File: config.mk
export PLATFORM = ihp-sg13g2
export DESIGN_NAME = apb_splitter
export DESIGN_NICKNAME = d
export VERILOG_FILES = /design/src/rtl/apb_splitter.sv
export SDC_FILE = /design/constraint.sdc
export NUM_CORES = 1
export LEC_CHECK = 0
export ABC_AREA = 0
export BUFFER_PORTS_ARGS = -buffer_cell sg13g2_buf_2
export CAP_MARGIN = 30
export CORE_ASPECT_RATIO = 2
export CORE_MARGIN = 22
export CORE_UTILIZATION = 48
export CTS_CLUSTER_SIZE = 4
export DETAILED_ROUTE_END_ITERATION = 16
export GPL_ROUTABILITY_DRIVEN = 0
export PLACE_DENSITY_LB_ADDON = 0.3
export SETUP_SLACK_MARGIN = 0.1
export SYNTH_ARGS = -nofsm -noshare
export SYNTH_HDL_FRONTEND = slang
export SYNTH_SLANG_ARGS = --single-unit
File: constraint.sdc
create_clock -name PCLK -period 8.08 [get_ports PCLK]
set_input_delay 1.616 -clock PCLK [delete_from_list [all_inputs] [get_ports PCLK]]
set_output_delay 1.616 -clock PCLK [all_outputs]
set_load 0.005 [all_outputs]
File: src/rtl/apb_splitter.sv
// apb_splitter: APB4 1-to-N splitter with registered decode, local decode-error and timeout responses.
module apb_splitter #(
  parameter int ADDR_WIDTH = 32,
  parameter int DATA_WIDTH = 32,
  parameter int NUM_SLV = 4,
  parameter logic [NUM_SLV*ADDR_WIDTH-1:0] SLV_BASE = '0,
  parameter logic [NUM_SLV*ADDR_WIDTH-1:0] SLV_MASK = '0,
  parameter int TIMEOUT = 16
) (
  input  logic                          PCLK,
  input  logic                          PRESET,
  input  logic                          s_PSEL,
  input  logic                          s_PENABLE,
  input  logic                          s_PWRITE,
  input  logic [ADDR_WIDTH-1:0]         s_PADDR,
  input  logic [DATA_WIDTH-1:0]         s_PWDATA,
  input  logic [DATA_WIDTH/8-1:0]       s_PSTRB,
  output logic                          s_PREADY,
  output logic                          s_PSLVERR,
  output logic [DATA_WIDTH-1:0]         s_PRDATA,
  output logic [NUM_SLV-1:0]            m_PSEL,
  output logic                          m_PENABLE,
  output logic                          m_PWRITE,
  output logic [ADDR_WIDTH-1:0]         m_PADDR,
  output logic [DATA_WIDTH-1:0]         m_PWDATA,
  output logic [DATA_WIDTH/8-1:0]       m_PSTRB,
  input  logic [NUM_SLV-1:0]            m_PREADY,
  input  logic [NUM_SLV-1:0]            m_PSLVERR,
  input  logic [NUM_SLV*DATA_WIDTH-1:0] m_PRDATA
);
  typedef enum logic [2:0] {IDLE, SETUP, ACCESS, DECERR, RESP} state_t;
  state_t state_q, state_d;
  logic [ADDR_WIDTH-1:0] addr_q, addr_d;
  logic [DATA_WIDTH-1:0] wdata_q, wdata_d, rdata_q, rdata_d;
  logic [DATA_WIDTH/8-1:0] strb_q, strb_d;
  logic write_q, write_d, err_q, err_d;
  logic [3:0] idx_q, idx_d, hit_idx;
  logic [7:0] cnt_q, cnt_d;
  logic hit, sel_ready, sel_err;
  logic [DATA_WIDTH-1:0] sel_rdata;
  // Descending scan so the lowest matching port is the one left standing.
  always_comb begin
    hit = 1'b0;
    hit_idx = '0;
    sel_ready = 1'b0;
    sel_err = 1'b0;
    sel_rdata = '0;
    for (int k = NUM_SLV - 1; k >= 0; k--) begin
      if ((s_PADDR & SLV_MASK[k*ADDR_WIDTH +: ADDR_WIDTH]) == SLV_BASE[k*ADDR_WIDTH +: ADDR_WIDTH]) begin
        hit = 1'b1;
        hit_idx = 4'(k);
      end
      if (idx_q == 4'(k)) begin
        sel_ready = m_PREADY[k];
        sel_err = m_PSLVERR[k];
        sel_rdata = m_PRDATA[k*DATA_WIDTH +: DATA_WIDTH];
      end
    end
  end
  always_comb begin
    state_d = state_q;
    addr_d = addr_q;
    wdata_d = wdata_q;
    strb_d = strb_q;
    write_d = write_q;
    idx_d = idx_q;
    cnt_d = cnt_q;
    rdata_d = rdata_q;
    err_d = err_q;
    case (state_q)
      IDLE: if (s_PSEL && !s_PENABLE) begin
        addr_d = s_PADDR;
        wdata_d = s_PWDATA;
        strb_d = s_PSTRB;
        write_d = s_PWRITE;
        idx_d = hit_idx;
        state_d = hit ? SETUP : DECERR;
      end
      SETUP: begin
        cnt_d = '0;
        state_d = ACCESS;
      end
      ACCESS: if (sel_ready) begin
        rdata_d = write_q ? '0 : sel_rdata;
        err_d = sel_err;
        state_d = RESP;
      end else if (cnt_q == 8'(TIMEOUT - 1)) begin
        rdata_d = '0;
        err_d = 1'b1;
        state_d = RESP;
      end else begin
        cnt_d = cnt_q + 8'd1;
      end
      DECERR: begin
        rdata_d = '0;
        err_d = 1'b1;
        state_d = RESP;
      end
      default: state_d = IDLE;
    endcase
  end
  always_ff @(posedge PCLK or posedge PRESET) begin
    if (PRESET) begin
      state_q <= IDLE;
      addr_q <= '0;
      wdata_q <= '0;
      strb_q <= '0;
      write_q <= 1'b0;
      idx_q <= '0;
      cnt_q <= '0;
      rdata_q <= '0;
      err_q <= 1'b0;
    end else begin
      state_q <= state_d;
      addr_q <= addr_d;
      wdata_q <= wdata_d;
      strb_q <= strb_d;
      write_q <= write_d;
      idx_q <= idx_d;
      cnt_q <= cnt_d;
      rdata_q <= rdata_d;
      err_q <= err_d;
    end
  end
  // Outputs decode straight from registers so an async reset clears them immediately.
  always_comb begin
    for (int k = 0; k < NUM_SLV; k++)
      m_PSEL[k] = (state_q == SETUP || state_q == ACCESS) && idx_q == 4'(k);
    m_PENABLE = state_q == ACCESS;
    s_PREADY = state_q == RESP && s_PSEL;
    s_PSLVERR = s_PREADY && err_q;
    s_PRDATA = s_PREADY ? rdata_q : '0;
  end
  assign m_PADDR = addr_q;
  assign m_PWRITE = write_q;
  assign m_PWDATA = wdata_q;
  assign m_PSTRB = strb_q;
endmodule

Word level (Yosys, flattened, before mapping)

Index checks and enable logic that the tools add are counted.

Bits in registers: 113
Latch bits: 0
Bits in writable memories: 0
Memory bits (read-only): 0
Input bits: 209
Output and inout bits: 108
Logic and storage cells: 45
Memories: 0

$add $sub $neg: 1
$mul: 0
Div/mod/pow operators: 0
Magnitude comparators: 0
Equality and inequality tests: 9
Shift-type cells: 0
Multiplexer cells: 15
Bitwise logic cells: 0
Reductions and logical operators: 12

Operator list:

| kind                                                                    | count |
|---|---|
| 32-bit 2-to-1 mux                                                       | 4 |
| 32-bit case mux with 2 select lines                                     | 1 |
| 8-bit 2-to-1 mux                                                        | 2 |
| 8-bit case mux with 2 select lines                                      | 1 |
| 3-bit case mux with 4 select lines                                      | 1 |
| 3-bit 2-to-1 mux                                                        | 3 |
| 8-bit by 1-bit adder with 8-bit output, second input constant           | 1 |
| 8-bit by 4-bit equality test with 1-bit output, second input constant   | 1 |
| 3-bit by 2-bit equality test with 1-bit output, second input constant   | 2 |
| 2-bit inequality test, second input constant                            | 3 |
| 2-bit AND reduction                                                     | 3 |
| 2-bit nonzero test                                                      | 2 |
| 3-bit by 1-bit equality test with 1-bit output, second input constant   | 1 |
| 3-bit equality test, second input constant                              | 1 |
| 1-bit logical AND                                                       | 3 |
| 3-bit logical NOT                                                       | 1 |
| 3-bit by 1-bit inequality test with 1-bit output, second input constant | 1 |
| 3-bit AND reduction                                                     | 1 |
| 1-bit 2-to-1 mux                                                        | 2 |
| 1-bit case mux with 2 select lines                                      | 1 |
| 1-bit logical NOT                                                       | 1 |
| 1-bit logical OR                                                        | 1 |

Logic depth before layout (Yosys ltp)

Gate-level depths: netlist of run 1.

Depth after elaboration: 4
Mapped depth: 6

Worst setup path before layout of run 1

No wires, ideal clock.

Path type: input-to-output
Start point: input s_PSEL
End point: output s_PRDATA[22]
Arrival: 2216 ps
Setup slack: 4248 ps
Stages on the path: 6
Path buffers: 2
Cell sequence: inv_1 nor3_1 and2_1 buf_1 buf_1 and2_1

Word-level cells in the longest chain between the ends: 2

RTL lines:

| item               | RTL line | RTL |
|---|---|---|
| start: declaration | 12       | `input logic s_PSEL,` |
| 1-bit logical AND  | 130      | `s_PREADY = state_q == RESP && s_PSEL;` |
| via s_PREADY       | 18       | `output logic s_PREADY,` |
| 32-bit 2-to-1 mux  | 132      | `s_PRDATA = s_PREADY ? rdata_q : '0;` |
| end: declaration   | 20       | `output logic [DATA_WIDTH-1:0] s_PRDATA,` |

The timed path passes the listed nets, and every way through them passes these cells.

Worst setup path after layout of run 1

Start point: input s_PSEL
End point: output s_PRDATA[3]

Word-level cells in the longest chain between the ends: 2

RTL lines:

| item              | RTL line |
|---|---|
| 1-bit logical AND | 130 |
| 32-bit 2-to-1 mux | 132 |

No other way between the ends.

==> reports/results.txt, run 1 <==
The run finished, with violations left. The final reports fail on fanout limit. The worst hold path belongs to the class flop to flop. The setup path with the least slack is of type input pin to output port. The synthesized netlist contains 28 unique library cells. The slowest stage of the critical path is the sg13g2_and2_1 cell.

The count of placed standard cells including taps came out at 593. The detailed-route DRC error count is 0, and the number of max-fanout violations in the final report is 1. Entering global routing, the biggest net connects 17 pins. The ratio of final minimum period to clock period works out to 0.530.

The number of diodes added for antenna fixing is 0. The tools report the clock tree buffer depth as 3. The logs give 0 for the number of buffers inserted by hold repair at cts and 4 for the first-pass detailed-route iteration total. Headroom to the max-slew limit: 0.883. Data on the critical path arrives at its endpoint at 2.67 ns. Synthesis inferred 113 register bits. Synthesis produced a netlist whose cell count is 362. TritonCTS built the clock tree. Once layout is complete, the cells apart from fillers number 657. The final-report max-slew violation count came out at 0.

For the DRC marker count from the first detailed-route iteration, the log shows 152. The fraction of synthesized cell area taken by the top area cell type was 0.638. After the last flow step, the layout net total stands at 853. Setup slack on the worst reg-to-reg path comes out at 5.96 ns. In the routed layout, each cell is associated on average with a via count of 5.37.

The tools report the cell area after layout as 12200 sq um. The critical path contains buffers and inverters numbering 5 combined. The total number of placement rows came out at 50. The average size of a mapped cell was 24.0 sq um.

In the layout the commonest cells are 211 x sg13g2_buf_2, 113 x sg13g2_dfrbpq_1, 71 x sg13g2_mux2_1, 69 x sg13g2_and2_1, 41 x sg13g2_buf_1. Fill cells in the final layout number 784. From bottom edge to top edge, the die measures 234 um.

After floorplanning, the core was sized to cover 17900 sq um. Summed over all layers, the routed wires come to 20100 um. Between clock sinks in the finished design, the worst skew comes to 0.00563 ns.

Measured in cells, the most critical reg-to-reg path has a length of 10. The tools report the endpoint of the most critical register-to-register path as m_PADDR[12]$_DFFE_PP0P_. The die width came out at 139 um. The signal on the critical path passes through buf_2 > inv_1 > nor3_1 > and2_1 > buf_1 > buf_1 > and2_1 > buf_2. Dividing the detail-routed wire length by the instance count gives 30.6 um. The tools report the master cell of the clock root buffer as sg13g2_buf_8. Across the run, the number of max-cap violations was 0.

The fraction of final layout cells sized beyond drive strength 1 was 0.399. The design received a total of 0 well taps at floorplan. The all-layer global routing usage was 0.0860.

The worst setup path is captured at an output port. The number of global-route vias before repair is 4007. Setup repair after global routing left no endpoint under its margin. Post-CTS timing repair inserted 0 buffers for setup. After clock tree synthesis, the clock-pin slew on the worst setup and hold paths is 0.02 ns. The logs give 0 for the setup-violating endpoint count in the final report and 0.638 for the proportion of synthesized chip area in sequential cells. The die covers 32600 sq um.

In this design, the stage delay of the slowest critical-path cell is 0.22 ns. Final-report hold violation count: 0. The number of CTS-inserted buffers is 49. The logs give 0 ns for the summed negative setup slack over all endpoints and 113 for the clock sink total. The leading cell type in the layout, fill and taps excluded is sg13g2_buf_2.

The worst hold path passes through 2 cells. Static timing analysis puts the maximum clock frequency at 233 MHz. The cell class contributing the biggest share of worst-path delay was buffers and inverters. The logs give 16000 um for the total half-perimeter wirelength after legalization and detailed placement and 0 for the count of antenna-violating nets left after detailed routing. The worst reg2reg path startpoint is state_q[2]$_DFFE_PP0P_. Once placement finished, the instance area stood at 10600 sq um. The starting density of the core came out at 0.485.

STA puts the critical path data required time at 6.46 ns. The worst hold path terminates at err_q$_DFFE_PP0P_. The cell area power density was 190 nW/um^2.

In this run the most critical hold path is launched from err_q$_DFFE_PP0P_. The biggest area contributor in the post-synthesis netlist is sg13g2_dfrbpq_1. The count of H-tree levels built during CTS is 5, and the insertion delay of the later-clocked pin in the worst-skew pair is 0.36 ns. The synthesized netlist occupies a cell area of 8680 sq um. Actual transition at the worst max-transition pin: 0.293 ns.

The first-pass GRT wire length is 29900 um. For this block, the via count after detailed routing is 3530. The time the worst path needs with I/O delays and setup came out at 4.28 ns.

Buffers placed on the I/O ports in this run total 211. Ranked by total cell area, the synthesized netlist is headed by sg13g2_dfrbpq_1 64%, sg13g2_mux2_1 15%, sg13g2_and2_1 7.2%, sg13g2_a21o_1 4.8%, sg13g2_buf_16 1.6%. For the count of instances resized after the clock tree is built, the log shows 0. Compared with the post-synthesis result, the final layout area differs by 40.3%. The top fanout value on the critical path came out at 8.

Kind of start point of the critical path: an input pin. The worst-case IR drop observed on VDD is 2.08 mV. For this run, the leading register cell type out of synthesis is sg13g2_dfrbpq_1.

The logs give 1 for the total of warnings raised by yosys and 475 nW for the leakage component of the power. After global routing the overflow that remains totals 0. In this run the count of I/O pins placed on the die edge is 317. The tools report the number of antenna violations at the first check in global routing as 0.
[flip-flops by register name (all words and copies together) (netlist names)]
| register | flops |
|---|---|
| m_PWDATA | 32 |
| m_PSTRB | 4 |
| err_q | 1 |
| m_PADDR | 32 |
| rdata_q | 32 |
| state_q | 3 |
| cnt_q | 8 |
| m_PWRITE | 1 |
[per-stage QoR]
| step | power [mW] | hold WS, ns | util | setup WS, ns |
|---|---|---|---|---|
| floorplan | 1.32 | 0.269 | - | 4.25 |
| global placement | 1.49 | 0.286 | 0.592 | 3.84 |
| detailed placement | 1.50 | 0.288 | 0.592 | 3.81 |
| CTS | 2.32 | 0.294 | 0.681 | 3.77 |
| global route | 2.40 | 0.315 | 0.681 | 3.68 |
| finish | 2.31 | 0.294 | 0.681 | 3.80 |
[Yosys cell counts (3+ instances only)]
cell,instances
sg13g2_nor3_1,4
sg13g2_buf_16,3
sg13g2_or2_1,3
sg13g2_nand2b_1,3
sg13g2_buf_2,11
sg13g2_buf_1,8
sg13g2_mux2_1,71
sg13g2_a21o_1,33
sg13g2_a21oi_1,8
sg13g2_and2_1,69
sg13g2_dfrbpq_1,113
sg13g2_o21ai_1,3
sg13g2_nor2_1,7
sg13g2_inv_1,8
[worst max-delay path by stage]
stage | from | cells after the start | to
after floorplan | s_PSEL | 6 | s_PRDATA[22]
after global placement | s_PSEL | 8 | s_PRDATA[19]
after detailed placement | s_PSEL | 8 | s_PRDATA[19]
after CTS | s_PSEL | 8 | s_PRDATA[19]
after global routing | s_PSEL | 8 | s_PRDATA[19]
final | s_PSEL | 8 | s_PRDATA[3]
[report_power, final]
| part | internal [mW] | switching [mW] | total (mW) |
|---|---|---|---|
| logic | 0.213 | 0.126 | 0.339 |
| clock network | 0.591 | 0.226 | 0.817 |
| registers | 1.07 | 0.0783 | 1.15 |
| total | 1.88 | 0.430 | 2.31 |
[area by class of cell]
type	instances	area (sq um)	area share
Clock buffer	49	1500	0.124
Clock inverter	15	81.6	0.00671
Inverter	8	43.5	0.00358
Multi-Input combinational cell	217	2770	0.228
Sequential cell	113	5540	0.455
Tie cell	3	21.8	0.00179
Timing Repair Buffer	252	2210	0.182
[kinds of logic after synthesis]
family,count (synthesis),share of synthesized area
AO/OA/AOI/OAI,44,0.0598
XOR/XNOR,1,0.00167
buffers and inverters,31,0.0416
flip-flops,113,0.638
multiplexers,71,0.148
other,1,0.000836
AND/OR/NAND/NOR,101,0.110
[worst reg2reg max path, stage by stage (launching register included)]
cell and delay [ns]:
sg13g2_dfrbpq_1 0.18, sg13g2_buf_1 0.15, sg13g2_nor2_1 0.08, sg13g2_nand2_1 0.12
sg13g2_buf_1 0.18, sg13g2_buf_1 0.16, sg13g2_buf_1 0.19, sg13g2_buf_1 0.24
sg13g2_buf_1 0.24, sg13g2_buf_1 0.25, sg13g2_mux2_1 0.21
[layer usage]
layer / global-route usage / vias up / routed length (um)
Metal5: 0 / - / 0
Metal2: 0.210 / 1604 / 10400
Metal3: 0.142 / 32 / 9630
Metal1: - / 1894 / -
Metal4: 0 / 0 / 102
Power figures use the tool's default switching activity.
==> run 2: changes to the inputs <==
--- a/config.mk
+++ b/config.mk
@@ -10,7 +10,7 @@
 export CAP_MARGIN = 30
 export CORE_ASPECT_RATIO = 2
 export CORE_MARGIN = 22
-export CORE_UTILIZATION = 48
+export CORE_UTILIZATION = 45
 export CTS_CLUSTER_SIZE = 4
 export DETAILED_ROUTE_END_ITERATION = 16
 export GPL_ROUTABILITY_DRIVEN = 0
==> constraint.sdc (replaced) <==
create_clock -name PCLK -period 4.4 [get_ports PCLK]
set_input_delay 0.88 -clock PCLK [delete_from_list [all_inputs] [get_ports PCLK]]
set_output_delay 0.88 -clock PCLK [all_outputs]
set_load 0.005 [all_outputs]
==> run 2 against run 1 <==
The run still ends with fanout limit unresolved. Hold slack worse by 0.0026 ns. Register-to-register slack worse by 3.4 ns. Sequential share of layout area fell by 0.054 points. Combinational power is 84% higher. First-iteration DRC count is 5.9% higher. Routed wire length is 0.12% lower. Critical path depth did not move. Via count is 1.3% higher. Sequential power rose by 83%. Setup slack got worse by 2.2 ns. Flip-flop and latch count did not move. Largest power group unchanged.
==> reports/results.txt, run 2 (same netlist as run 1, synthesis figures left out) <==
For this block, the routed nets add up to 20100 um of wire. Clock-pin slew was measured on the worst setup and hold paths at 0.02 ns. In the routed design, unresolved DRC markers number 0.

Data on the critical path arrives at its endpoint at 1.93 ns. STA puts the critical path data required time at 3.52 ns. The fraction of power spent switching nets is 0.186. The number of buffers inserted by hold repair at cts is 0.

The setup slack on the worst flop-to-flop path is 2.57 ns, and the actual transition at the worst max-transition pin is 0.298 ns. The run finished, with violations left. The y dimension of the die is 240 um, and the number of CTS-inserted buffers is 49.

The tools report the total half-perimeter wirelength after legalization and detailed placement as 16200 um. For this run, the post-layout net count is 855. The area added between synthesis and finish came out at 40.4%. Entering global routing, the biggest net connects 17 pins. The internal power of the cells totals 3.45 mW. The type of the setup path with the least slack is input pin to output port.

For the share of total power in sequential cells, the log shows 0.499. The detailed router finished its first iteration with 161 violations. Worst hold path class: flop to flop.

The first detailed-routing pass ran for 5 iterations. Summed over all cells, the static leakage comes to 526 nW. The tool flagged a number of max-cap violations equal to 0.

Fraction of final layout cells sized beyond drive strength 1: 0.398. The initialized floorplan defines 51 standard-cell rows. The die is 142 um wide.

The routed length on Metal3 was 9710 um; the average detailed-routed wire length per instance was 30.4 um. Static timing analysis puts the maximum clock frequency at 356 MHz. The top cell types in the final layout, fill and taps aside, are 211 x sg13g2_buf_2, 113 x sg13g2_dfrbpq_1, 71 x sg13g2_mux2_1, 69 x sg13g2_and2_1, 43 x sg13g2_buf_1. The Metal2 track demand over resource is 0.193.

The ratio of final minimum period to clock period was 0.638. Kind of start point of the critical path: an input pin. The die covers 34200 sq um. The port buffer count is 211, and the total routed wire length on the Metal2 layer is 10100 um. The count of antenna-violating nets left after detailed routing was 0. Final-report max-slew violation count: 0.

The floorplan step defined a core boundary enclosing 18900 sq um. The tools report the number of antenna violations at the first check in global routing as 0. The leading cell type in the layout, fill and taps excluded is sg13g2_buf_2.

Across the placement rows, the number of tap cells is 0. The overall overflow remaining after global route came out at 0. For this design the total switching power over the nets is 0.787 mW. The run gives 0.353 as the clock group share of total power. Starting density of the core: 0.460. The run gives 317 as the I/O pin count. Dividing the detail-routed via count by the number of cells gives 5.43. Share of total power in combinational logic: 0.147. TritonCTS built the clock tree. The post-CTS setup buffer count came out at 0. The clock skew after layout is 0.00671 ns, and the number of global-route vias before repair is 4080.

Setup repair after global routing left no endpoint under its margin. Global-route track usage on Metal4: 0. The tree built by TritonCTS fans out to 113 sinks. The longest clock path from root to sink contains 3 buffers. The logs give 0.138 for the Metal3 capacity usage during global routing and 0.36 ns for the insertion delay of the later-clocked pin in the worst-skew pair.

The logs give 5 for the count of H-tree levels built during CTS and 202 um for the detailed-routed wire length on Metal4. The final-report hold violation count is 0, and the number of max-fanout violations in the final report is 1. The most congested layer reported by global routing was Metal2. Clock tree synthesis selected as its root buffer the cell sg13g2_buf_8. The headroom to the max-slew limit came out at 0.881.

Of all nets on the critical path, the largest fanout is 8. For the finished layout, the period the worst path requires is 2.81 ns. Dividing total power by cell area gives a power density of 348 nW/um^2. The worst setup path is captured at an output port. The run gives 0 as the count of instances resized after the clock tree is built. The first global-routing pass estimated 29800 um of wire. The checks that failed: fanout limit. Largest vdd supply drop: 3.48 mV.

The total via count in the routed design was 3576. The run gives 0 as the setup-violating endpoint count in the final report. After routing, the total negative slack on setup checks comes to 0 ns. The number of diodes added for antenna fixing is 0, and the all-layer global routing usage is 0.0815.

The tools report the utilization after layout as 0.646.
==> run 2: cell count changes in the layout (fill, tap and decap cells not counted), sizes merged <==
cell / previous run / this run
buf: 301 / 303
==> run 2: path summary, 6_finish.rpt <==
path                                         from                       end  cells after the start
setup / recovery                           s_PSEL              s_PRDATA[11]                      8
hold / removal                  err_q$_DFFE_PP0P_         err_q$_DFFE_PP0P_                      2
setup reg to reg           state_q[2]$_DFFE_PP0P_   m_PADDR[29]$_DFFE_PP0P_                      8
hold reg to reg                 err_q$_DFFE_PP0P_         err_q$_DFFE_PP0P_                      2
max in group asynchronous                  PRESET  m_PWDATA[15]$_DFFE_PP0P_                      6
min in group asynchronous                  PRESET   m_PADDR[24]$_DFFE_PP0P_                      2
==> run 2: final cells by class <==
cell class,count,area (sq um)
clock buffer,49,1500
multi-input combinational,217,2770
inverter,8,43.5
sequential,113,5540
tie,3,21.8
timing repair buffer,254,2230
fill,910,6690
clock inverter,15,81.6
==> run 2: stage by stage <==
step | cells | cell area [sq um] | hold WS (ns) | setup WS, ns | power [mW]
6_report | 659 | 12200 | 0.292 | 1.59 | 4.24
5_1_grt | 659 | 12200 | 0.314 | 1.50 | 4.41
4_1_cts | 659 | 12200 | 0.292 | 1.58 | 4.27
3_5_place_dp | 595 | 10600 | 0.285 | 1.59 | 2.76
3_3_place_gp | 595 | 10600 | 0.283 | 1.59 | 2.74
2_1_floorplan | 364 | 8690 | 0.269 | 1.37 | 2.42
==> run 2: power by group through the flow <==
stage               clock network (mW)  logic (mW)  registers [mW]
finish                            1.50       0.625            2.11
global placement                     0       0.622            2.12
CTS                               1.51       0.638            2.12
global route                      1.57       0.686            2.15
detailed placement                   0       0.644            2.12
floorplan                            0       0.321            2.10
==> run 2: worst max-delay path, cell delays in order <==
cell	delay, ns
sg13g2_buf_2	0.05
sg13g2_inv_1	0.03
sg13g2_nor3_1	0.12
sg13g2_and2_1	0.22
sg13g2_buf_1	0.22
sg13g2_buf_1	0.20
sg13g2_and2_1	0.13
sg13g2_buf_2	0.08
==> run 2: metal layers <==
metal,up-vias,share of wire
Metal4,2,0.010
Metal5,-,0.00025
Metal3,45,0.48
Metal1,1904,-
Metal2,1625,0.51
